File: src/rtl/bcd_sum_pkg.sv
// Shared constants for the BCD summator scheduler.
// Register map of the summator slave and scheduler FSM state codes.
package bcd_sum_pkg;

  localparam int unsigned SUM_ARG1_OFS     = 0;
  localparam int unsigned SUM_ARG2_OFS     = 4;
  localparam int unsigned SUM_RES_OFS      = 8;
  localparam int unsigned SUM_STATUS_OFS   = 12;
  localparam int unsigned SUM_STATUS_START = 1;

  typedef logic [3:0] state_t;

  localparam state_t S_IDLE     = 4'd0;
  localparam state_t S_GRANT    = 4'd1;
  localparam state_t S_WR_A     = 4'd2;
  localparam state_t S_WR_B     = 4'd3;
  localparam state_t S_WR_GO    = 4'd4;
  localparam state_t S_RD_RES   = 4'd5;
  localparam state_t S_POLL_GAP = 4'd6;
  localparam state_t S_RD_ST    = 4'd7;
  localparam state_t S_RESP     = 4'd8;

endpackage

File: src/rtl/bcd_sum_scheduler_arb.sv
// Combinational round-robin arbiter: first request at or after ptr wins.
// Outputs a one-hot grant, the winner index and an any-grant flag.
module rr_arbiter
  import bcd_sum_pkg::*;
#(
  parameter int NUM_REQ = 4,
  parameter int IW      = $clog2(NUM_REQ)
) (
  input  logic [NUM_REQ-1:0] req,
  input  logic [IW-1:0]      ptr,
  output logic [NUM_REQ-1:0] gnt,
  output logic [IW-1:0]      idx,
  output logic               gnt_any
);

  logic [IW-1:0] j;

  always_comb begin
    gnt     = '0;
    idx     = '0;
    gnt_any = 1'b0;
    j       = '0;
    for (int k = 0; k < NUM_REQ; k++) begin
      j = IW'((int'(ptr) + k) % NUM_REQ);
      if (!gnt_any && req[j]) begin
        gnt[j]  = 1'b1;
        idx     = j;
        gnt_any = 1'b1;
      end
    end
  end

endmodule

File: src/rtl/bcd_sum_scheduler.sv
// APB master sharing one BCD summator between NUM_REQ requesters.
// Define BCD_SCHED_TIMEOUT_EN to add a pready watchdog on ACCESS.
module bcd_sum_scheduler
  import bcd_sum_pkg::*;
#(
  parameter int          NUM_REQ          = 4,
  parameter int unsigned summatorBaseAddr = 0,
  parameter int          addrWidth        = 32,
  parameter int          dataWidth        = 32,
  parameter int          maxPoll          = 15,
  parameter int          timeoutCycles    = 255
) (
  input  logic                         clk,
  input  logic                         reset_n,
  input  logic [NUM_REQ-1:0]           req_valid,
  output logic [NUM_REQ-1:0]           req_ready,
  input  logic [NUM_REQ*dataWidth-1:0] req_arg1,
  input  logic [NUM_REQ*dataWidth-1:0] req_arg2,
  output logic                         rsp_valid,
  output logic [$clog2(NUM_REQ)-1:0]   rsp_id,
  output logic [dataWidth-1:0]         rsp_sum,
  output logic                         rsp_overflow,
  output logic                         rsp_error,
  output logic                         aps_psel,
  output logic                         aps_penable,
  output logic                         aps_pwrite,
  output logic [addrWidth-1:0]         aps_paddr,
  output logic [dataWidth-1:0]         aps_pwdata,
  input  logic [dataWidth-1:0]         aps_prdata,
  input  logic                         aps_pready,
  input  logic                         aps_pslverr
);

  localparam int IW = $clog2(NUM_REQ);
  localparam int PW = $clog2(maxPoll + 2);

  state_t               state;
  logic                 acc;
  logic [IW-1:0]        rr_ptr;
  logic [dataWidth-1:0] arg_a;
  logic [dataWidth-1:0] arg_b;
  logic [PW-1:0]        poll_cnt;
  logic [NUM_REQ-1:0]   gnt;
  logic [IW-1:0]        gidx;
  logic                 gany;
  logic                 xfer;
  logic                 wr;
  logic                 done;
  logic                 to_hit;
  logic [addrWidth-1:0] ofs;

  rr_arbiter #(
    .NUM_REQ (NUM_REQ),
    .IW      (IW)
  ) u_arb (
    .req     (req_valid),
    .ptr     (rr_ptr),
    .gnt     (gnt),
    .idx     (gidx),
    .gnt_any (gany)
  );

  always_comb begin
    xfer       = 1'b0;
    wr         = 1'b0;
    ofs        = '0;
    aps_pwdata = '0;
    unique case (state)
      S_WR_A: begin
        xfer       = 1'b1;
        wr         = 1'b1;
        ofs        = addrWidth'(SUM_ARG1_OFS);
        aps_pwdata = arg_a;
      end
      S_WR_B: begin
        xfer       = 1'b1;
        wr         = 1'b1;
        ofs        = addrWidth'(SUM_ARG2_OFS);
        aps_pwdata = arg_b;
      end
      S_WR_GO: begin
        xfer       = 1'b1;
        wr         = 1'b1;
        ofs        = addrWidth'(SUM_STATUS_OFS);
        aps_pwdata = dataWidth'(SUM_STATUS_START);
      end
      S_RD_RES: begin
        xfer = 1'b1;
        ofs  = addrWidth'(SUM_RES_OFS);
      end
      S_RD_ST: begin
        xfer = 1'b1;
        ofs  = addrWidth'(SUM_STATUS_OFS);
      end
      default: ;
    endcase
  end

  assign aps_psel    = xfer;
  assign aps_penable = xfer & acc;
  assign aps_pwrite  = wr;
  assign aps_paddr   = xfer ? addrWidth'(summatorBaseAddr) + ofs : '0;
  assign done        = aps_penable & aps_pready;
  assign req_ready   = (state == S_GRANT) ? gnt : '0;
  assign rsp_valid   = (state == S_RESP);

`ifdef BCD_SCHED_TIMEOUT_EN
  localparam int TW = $clog2(timeoutCycles + 1);
  logic [TW-1:0] to_cnt;

  always_ff @(posedge clk) begin
    if (!reset_n || !aps_penable || aps_pready)
      to_cnt <= '0;
    else
      to_cnt <= to_cnt + 1'b1;
  end

  assign to_hit = aps_penable && !aps_pready &&
                  (to_cnt == TW'(timeoutCycles - 1));
`else
  localparam int unused_timeout = timeoutCycles;
  assign to_hit = 1'b0;
`endif

  always_ff @(posedge clk) begin
    if (!reset_n) begin
      state        <= S_IDLE;
      acc          <= 1'b0;
      rr_ptr       <= '0;
      arg_a        <= '0;
      arg_b        <= '0;
      poll_cnt     <= '0;
      rsp_id       <= '0;
      rsp_sum      <= '0;
      rsp_overflow <= 1'b0;
      rsp_error    <= 1'b0;
    end else begin
      unique case (state)
        S_IDLE: if (|req_valid) state <= S_GRANT;
        S_GRANT: begin
          if (gany) begin
            rsp_id       <= gidx;
            arg_a        <= req_arg1[gidx*dataWidth +: dataWidth];
            arg_b        <= req_arg2[gidx*dataWidth +: dataWidth];
            rr_ptr       <= (int'(gidx) == NUM_REQ - 1) ? '0 : gidx + 1'b1;
            rsp_sum      <= '0;
            rsp_overflow <= 1'b0;
            rsp_error    <= 1'b0;
            poll_cnt     <= '0;
            acc          <= 1'b0;
            state        <= S_WR_A;
          end else begin
            state <= S_IDLE;
          end
        end
        S_WR_A, S_WR_B, S_WR_GO, S_RD_RES, S_RD_ST: begin
          if (!acc) begin
            acc <= 1'b1;
          end else if (done) begin
            acc <= 1'b0;
            if (wr && aps_pslverr) begin
              rsp_error <= 1'b1;
              state     <= S_RESP;
            end else begin
              unique case (state)
                S_WR_A:  state <= S_WR_B;
                S_WR_B:  state <= S_WR_GO;
                S_WR_GO: state <= S_RD_RES;
                S_RD_RES: begin
                  if (!aps_pslverr) begin
                    rsp_sum <= aps_prdata;
                    state   <= S_RD_ST;
                  end else if (poll_cnt == PW'(maxPoll)) begin
                    rsp_error <= 1'b1;
                    state     <= S_RESP;
                  end else begin
                    poll_cnt <= poll_cnt + 1'b1;
                    state    <= S_POLL_GAP;
                  end
                end
                default: begin
                  rsp_overflow <= aps_prdata[0];
                  state        <= S_RESP;
                end
              endcase
            end
          end else if (to_hit) begin
            // watchdog abandons the job; any partial sum is not reported
            acc       <= 1'b0;
            rsp_sum   <= '0;
            rsp_error <= 1'b1;
            state     <= S_RESP;
          end
        end
        S_POLL_GAP: state <= S_RD_RES;
        S_RESP:     state <= S_IDLE;
        default:    state <= S_IDLE;
      endcase
    end
  end

endmodule

File: config.mk
export PLATFORM = asap7
export DESIGN_NAME = bcd_sum_scheduler
export DESIGN_NICKNAME = d
export VERILOG_FILES = /design/src/rtl/bcd_sum_pkg.sv /design/src/rtl/bcd_sum_scheduler_arb.sv /design/src/rtl/bcd_sum_scheduler.sv
export SDC_FILE = /design/constraint.sdc
export NUM_CORES = 1
export LEC_CHECK = 0
export ABC_AREA = 1
export BUFFER_PORTS_ARGS = -buffer_cell BUFx2_ASAP7_75t_R
export CAP_MARGIN = 20
export CORE_MARGIN = 1
export CORE_UTILIZATION = 45
export CORNER = TC
export DETAILED_ROUTE_END_ITERATION = 10
export PLACE_DENSITY = 0.8
export SYNTH_ARGS = -nofsm -noshare
export SYNTH_HDL_FRONTEND = slang
export SYNTH_SLANG_ARGS = --single-unit
File: constraint.sdc
# times in ps, capacitances in fF
create_clock -name clk -period 390 [get_ports clk]
set_input_delay 39 -clock clk [delete_from_list [all_inputs] [get_ports clk]]
set_output_delay 39 -clock clk [all_outputs]
set_load 1 [all_outputs]
==> results.yml, run 1 <==
run_status:
  status: "finished with violations"
  violations: "setup timing"
layout:
  layout-drive-gt1-share: 0.431
  n_antenna_cell: 0
  final_core_utilization: 0.647
  finish.net_count: 2101
  area_growth_pct: 40.4
global_routing:
  grt_max_degree: 65
  grt_pass1_vias: 12259
  globalRouteTotalUtil: 0.124
  grt_pass1_wl_um: 6220
  grt-ovfl-total: 0
clock_network:
  clk_latency_ps: 72
  cts_buffers: 9
  cts_buffer_depth: 2
  clk_pin_slew_ps: 38
  cts_root_buffer: "BUFx4"
  ctsHtreeMaxLevel: 3
  clock_sinks: 112
  cts_tree: "done"
route:
  vias: 13892
  drtIter0Drc: 186
  dr.pass1.iters: 4
  drcViolationCount: 0
  ant_nets: 0
  finalWirelength_um: 4650
  routedWlPerCell_um: 2.40
  vias_per_cell: 7.16
timing:
  slew_viol_final: 0
  hold_ws_ps: 1.06
  max-slew-margin-rel: 0.375
  setup_viol: 68
  hold_violations: 0
  layout_min_cycle_time_ps: 414
  tns_ps: -795
  fmax_mhz: 2410
  final.setup_skew_ps: 6.20
  worst_slack_ps: -24.4
  rsz0062_at_grt: "yes"
  tightestPinTransition_ps: 200
  finalCritPeriodShare: 1.06
critical_path:
  crit_type: "register to primary output"
  cpMaxStageDelayCell: "DFFHQNx1"
  path_max_fanout: 7
  critPathBufInv: 4
  start_kind: "register"
  cp_top_family: "simple AND/OR/NAND/NOR gates"
  cp.arrival_ps: 375
  crit_required_ps: 351
  cp_common_cell: "BUFx3"
  end_kind: "primary output"
  cpPeakStageDelay_ps: 63
  cp_cell_sequence: "BUFx6f -> BUFx3 -> OAI21x1 -> NOR2x1 -> OAI21x1 -> NOR2x1 -> BUFx3 -> NAND2x1 -> NAND2x1 -> OR2x2 -> AND2x2 -> BUFx3"
floorplanning:
  design.die.area_um2: 396
  ios: 404
  core_um2: 313
  fp.dieH_um: 19.9
  start_util: 0.461
  row_count: 65
  die_x_um: 19.9
synthesis:
  synth_cells: 1269
  synth_seq_area_share: 0.227
  ys_seq_elements: 112
  async_flop_share: 0
  synth_warnings: 1
  syn-cell-area_um2: 144
  synthFlopType: "DFFHQNx1"
  synth.distinct_cells: 33
  synth_area_per_cell_um2: 0.114
pwr:
  fin_total_pwr_mw: 4.42
  p_leak_nw: 187
  vdd_ir_drop_max_v: 0.00664
  powerDensity_nw_per_um2: 21900
min_path:
  hold_class: "primary input to register"
place:
  place_congestion: 0.581
  io_buffer_count: 373
  place_hpwl_um: 3250
flow_run:
  cap_viol_max_count: 0
## cell type report
type / count / area (um2)
flip-flops and latches: 112 / 32.7
clock buffers: 11 / 1.24
tie cells: 30 / 1.31
inverters: 140 / 6.31
clock inverters: 5 / 0.758
multi-input cells: 886 / 101
repair buffers: 626 / 55.5
fillers: 1414 / 110
well taps: 130 / 3.79
## report_power, final
part	total (mW)	internal [mW]	leakage, nW	switching (mW)
logic	3.59	1.61	160	1.98
clock network	0.196	0.0665	2.22	0.129
registers	0.640	0.554	24.8	0.0862
## final timing paths
check,from,to,slack (ps),cells after the start
setup / recovery,rr_ptr[0],req_ready[1],-24,12
hold / removal,req_arg2[92],arg_b[28],1,5
setup reg to reg,rr_ptr[0],arg_b[0],-22,14
hold reg to reg,poll_cnt[4],poll_cnt[4],54,1
## synth_stat cells (2+ instances only)
master	instances	area (um2)
AND2x2	42	3.67
BUFx6f	3	0.437
NOR2x2	2	0.292
XOR2x2	2	0.321
BUFx3	12	1.05
DFFHQNx1	112	32.7
OAI21x1	163	19.0
AOI21x1	167	19.5
NAND3x1	70	11.2
INVx1	137	5.99
NOR2x1	132	11.5
AO21x1	28	2.45
OAI22x1	14	2.04
BUFx2	108	7.87
NAND2x1	124	10.8
OA211x2	3	0.350
AO221x1	2	0.292
XNOR2x2	2	0.321
BUFx4f	6	0.700
AO32x1	18	2.10
NAND2x2	2	0.292
OR3x1	33	2.89
AND3x1	43	3.76
OA21x2	35	3.57
## worst register-to-register path: stages (launching register included)
cell      delay (ps)
DFFHQNx1          63
BUFx6f            27
XNOR2x2           45
BUFx6f            23
NAND2x2           17
AOI21x1           17
NAND2x1           20
BUFx3             22
NAND2x2           16
NAND2x2           44
BUFx6f            34
BUFx16f           22
NOR2x1            13
OA21x2            25
NOR2x1            11
## cell families (layout without fill, tap and decap cells)
| logic type | after synthesis | count (layout) | synth area share |
|---|---|---|---|
| flip-flops | 112 | 112 | 0.227 |
| other | 1 | 30 | 0.000304 |
| AND/OR/NAND/NOR | 451 | 451 | 0.311 |
| AO/OA/AOI/OAI | 431 | 431 | 0.343 |
| XOR/XNOR | 4 | 4 | 0.00445 |
| buffers and inverters | 270 | 782 | 0.114 |
## sequential cells by signal (all words and copies together), names as in the netlist
register	cells
rr_ptr	2
rsp_error	1
poll_cnt	5
arg_a	32
acc	1
rsp_overflow	1
arg_b	32
rsp_sum	32
rsp_id	2
state	4
## layout by cell type, fill, tap and decap left out, types with 9 or more instances in the layout
cell type	Yosys	final
NOR2x1	132	125
BUFx12f	0	19
NAND3x2	0	22
OAI22x1	14	14
NOR2x2	2	9
NAND3x1	70	48
AO32x1	18	18
BUFx6f	3	32
DFFHQNx1	112	112
OA21x2	35	35
AND2x2	42	15
AND2x4	0	27
NAND2x2	2	16
AO21x1	28	28
OR3x1	33	33
NAND2x1	124	110
AND3x1	43	42
BUFx2	108	492
TIELOx1	1	30
INVx1	137	134
BUFx4	0	10
BUFx3	12	65
AOI21x1	167	167
OAI21x1	163	163
## routing by layer
layer  up-vias  global-route usage  wire, um
M1        5198                   -         -
M5           6              0.0425       273
M3        1223               0.244      2260
M6           0                   0         1
M7           -                   0         0
M4         243              0.0521       688
M2        7222               0.265      1420
## repair_timing
action,CTS,global route
gates resized for setup,10,124
setup endpoints to repair,28,103
setup buffers,17,29
pin swaps,18,127
gates cloned,1,19
endpoints found under the hold margin,38,45
hold buffers,37,85
## through the flow
| stage | area (um2) | std cells | worst slack (ps) |
|---|---|---|---|
| floorplan | 145 | 1298 | 16.3 |
| global placement | 175 | 1736 | 0.359 |
| detailed placement | 175 | 1736 | -2.01 |
| CTS | 181 | 1807 | -21.9 |
| global route | 202 | 1940 | -38.3 |
| finish | 202 | 1940 | -24.4 |
(Power assumes the default switching activity.)
==> run 2, diff against run 1 <==
--- a/config.mk
+++ b/config.mk
@@ -9,10 +9,10 @@
 export BUFFER_PORTS_ARGS = -buffer_cell BUFx2_ASAP7_75t_R
 export CAP_MARGIN = 20
 export CORE_MARGIN = 1
-export CORE_UTILIZATION = 45
+export CORE_UTILIZATION = 52
 export CORNER = TC
 export DETAILED_ROUTE_END_ITERATION = 10
-export PLACE_DENSITY = 0.8
+export PLACE_DENSITY = 0.89
 export SYNTH_ARGS = -nofsm -noshare
 export SYNTH_HDL_FRONTEND = slang
 export SYNTH_SLANG_ARGS = --single-unit
==> run 2 against run 1 <==
  * The flow still finishes with violations (setup timing)
  * Global-route usage is 1.7 points higher
  * Clock power is 17% higher
  * Combinational power is 7.8% lower
  * Setup slack worse by 4.3 ps
  * Routed wire length is 0.71% lower
  * Core utilization is 6.6 points higher
  * First-iteration DRC count is 52% higher
  * Fmax is 1.0% lower
  * Critical endpoint unchanged
==> results.yml, run 2 (synthesis gave the netlist of run 1 again) <==
layout:
  finish.net_count: 2021
  final_common_cell: "BUFx2"
  largestRegisters: "arg_a (32), arg_b (32), rsp_sum (32)"
  layout_common_cells: "412 x BUFx2, 167 x AOI21x1, 163 x OAI21x1"
  stdcell_count: 1852
  final_core_utilization: 0.713
  n_antenna_cell: 0
  fin_area_um2: 195
  layout-drive-gt1-share: 0.402
  area_growth_pct: 35.1
flow_run:
  cap_viol_max_count: 0
pwr:
  p_seq_frac: 0.153
  vdd_ir_drop_max_v: 0.00894
  powerDensity_nw_per_um2: 21500
  p_leak_nw: 182
  sw_frac_of_total: 0.508
  power.internal_mw: 2.06
  power_frac_clock: 0.055
  p_comb_frac: 0.792
  switching_power_mw: 2.13
critical_path:
  r2r_start: "rr_ptr[0]"
  start_kind: "register"
  critPathBufInv: 3
  crit_required_ps: 351
  r2r_end: "arg_a[11]"
  cp.arrival_ps: 380
  crit_start: "rr_ptr[0]"
  r2r_slack_ps: -25
  cp_common_cell: "BUFx6f"
  cp_top_family: "simple AND/OR/NAND/NOR gates"
  cpMaxStageDelayCell: "DFFHQNx1"
  cp_cell_sequence: "BUFx6f -> XNOR2x2 -> BUFx6f -> NAND2x2 -> NAND2x1 -> OAI21x1 -> AND3x1 -> OR2x2 -> AND2x2 -> BUFx3"
  crit_type: "register to primary output"
  path_max_fanout: 8
  end_kind: "primary output"
  cp.depth: 10
  reg2reg_depth: 12
  endpoint: "req_ready[1]"
  cpPeakStageDelay_ps: 64
timing:
  final.setup_skew_ps: 5.21
  rsz0062_at_grt: "yes"
  tightestPinTransition_ps: 125
  finalCritPeriodShare: 1.07
  fmax_mhz: 2390
  max-slew-margin-rel: 0.608
  setup_viol: 74
  tns_ps: -868
  worst_slack_ps: -28.6
  hold_violations: 0
  layout_min_cycle_time_ps: 419
  hold_ws_ps: 0.393
  slew_viol_final: 0
global_routing:
  grt_max_degree: 81
  grt_pass1_vias: 12272
  grt-ovfl-total: 0
  grt_pass1_wl_um: 6260
  globalRouteTotalUtil: 0.141
floorplanning:
  design.die.area_um2: 348
  die_x_um: 18.6
  start_util: 0.528
  row_count: 61
  core_um2: 273
  fp.dieH_um: 18.6
  ios: 404
clock_network:
  cts_buffer_depth: 2
  cts_root_buffer: "BUFx4"
  ctsHtreeMaxLevel: 3
  clk_latency_ps: 70
  clk_pin_slew_ps: 36
  cts_buffers: 9
  cts_tree: "done"
  clock_sinks: 112
route:
  drtIter0Drc: 282
  vias_per_cell: 7.27
  vias: 13465
  dr_wl_m3_um: 2290
  dr.pass1.iters: 4
  wl_m2_um: 1320
  routedWlPerCell_um: 2.49
  ant_nets: 0
  m4_length_um: 710
  drcViolationCount: 0
  finalWirelength_um: 4610
run_status:
  status: "finished with violations"
  violations: "setup timing"
place:
  place_congestion: 0.591
  placed_area_um2: 174
  io_buffer_count: 373
  post-place-cells: 1725
  place_hpwl_um: 3240
min_path:
  hold_class: "primary input to register"
[run 2: worst register-to-register path: stages (launching register included)]
cell and delay, ps:
DFFHQNx1 63, BUFx6f 30, XOR2x2 44, NOR2x1 17, BUFx3 22, OAI21x1 19
BUFx3 26, NAND3x2 21, BUFx24 38, NAND3x1 86, NAND2x1 18, AOI21x1 15
AOI21x1 13
[run 2: how the worst min path moves through the flow]
| stage | endpoint | depth (start not counted) | slack, ps | from |
|---|---|---|---|---|
| global route | arg_a[18] | 5 | 0.1 | req_arg1[82] |
| floorplan | poll_cnt[4] | 1 | 52 | poll_cnt[4] |
| global placement | poll_cnt[4] | 1 | 54 | poll_cnt[4] |
| CTS | arg_b[16] | 5 | 0.2 | req_arg2[80] |
| finish | arg_b[14] | 5 | 0.4 | req_arg2[78] |
| detailed placement | poll_cnt[4] | 1 | 54 | poll_cnt[4] |
[run 2: stage by stage]
| stage | total power [mW] | setup WS, ps |
|---|---|---|
| after global routing | 4.30 | -40.2 |
| final | 4.18 | -28.6 |
| after CTS | 3.62 | -16.6 |
| after global placement | 3.29 | 9.59 |
| after floorplan | 2.84 | 16.3 |
| after detailed placement | 3.33 | 7.26 |
[run 2: timing repair]
action	in CTS	in global routing
cloned	1	21
hold buffers	32	11
setup buffers	13	34
pin swaps	13	78
endpoints found under the hold margin	33	11
resized for setup	20	133
endpoints found under the setup margin	13	116
[run 2: power by group through the flow]
stage | Sequential, mW | Combinational [mW] | Clock, mW
final | 0.641 | 3.31 | 0.230
after floorplan | 0.641 | 2.20 | 0
after global routing | 0.646 | 3.42 | 0.238
after detailed placement | 0.656 | 2.68 | 0
after global placement | 0.654 | 2.64 | 0
after CTS | 0.639 | 2.75 | 0.229
[run 2: area by class of cell]
type / instances / area [um2]
Fill cell: 1180 / 78.4
Sequential cell: 112 / 32.7
Inverter: 140 / 6.33
Tie cell: 30 / 1.31
Tap cell: 122 / 3.56
Clock buffer: 13 / 2.03
Multi-Input combinational cell: 886 / 98.7
Clock inverter: 3 / 0.496
Timing Repair Buffer: 546 / 49.6
[run 2: metal layers]
| layer | vias to the layer above | GRT usage | share of wire |
|---|---|---|---|
| M1 | 5041 | - | - |
| M2 | 6875 | 0.296 | 0.29 |
| M3 | 1283 | 0.285 | 0.50 |
| M4 | 258 | 0.0553 | 0.15 |
| M5 | 6 | 0.0533 | 0.061 |
| M6 | 2 | 0 | 0.0015 |
| M7 | - | 0 | 0.00087 |
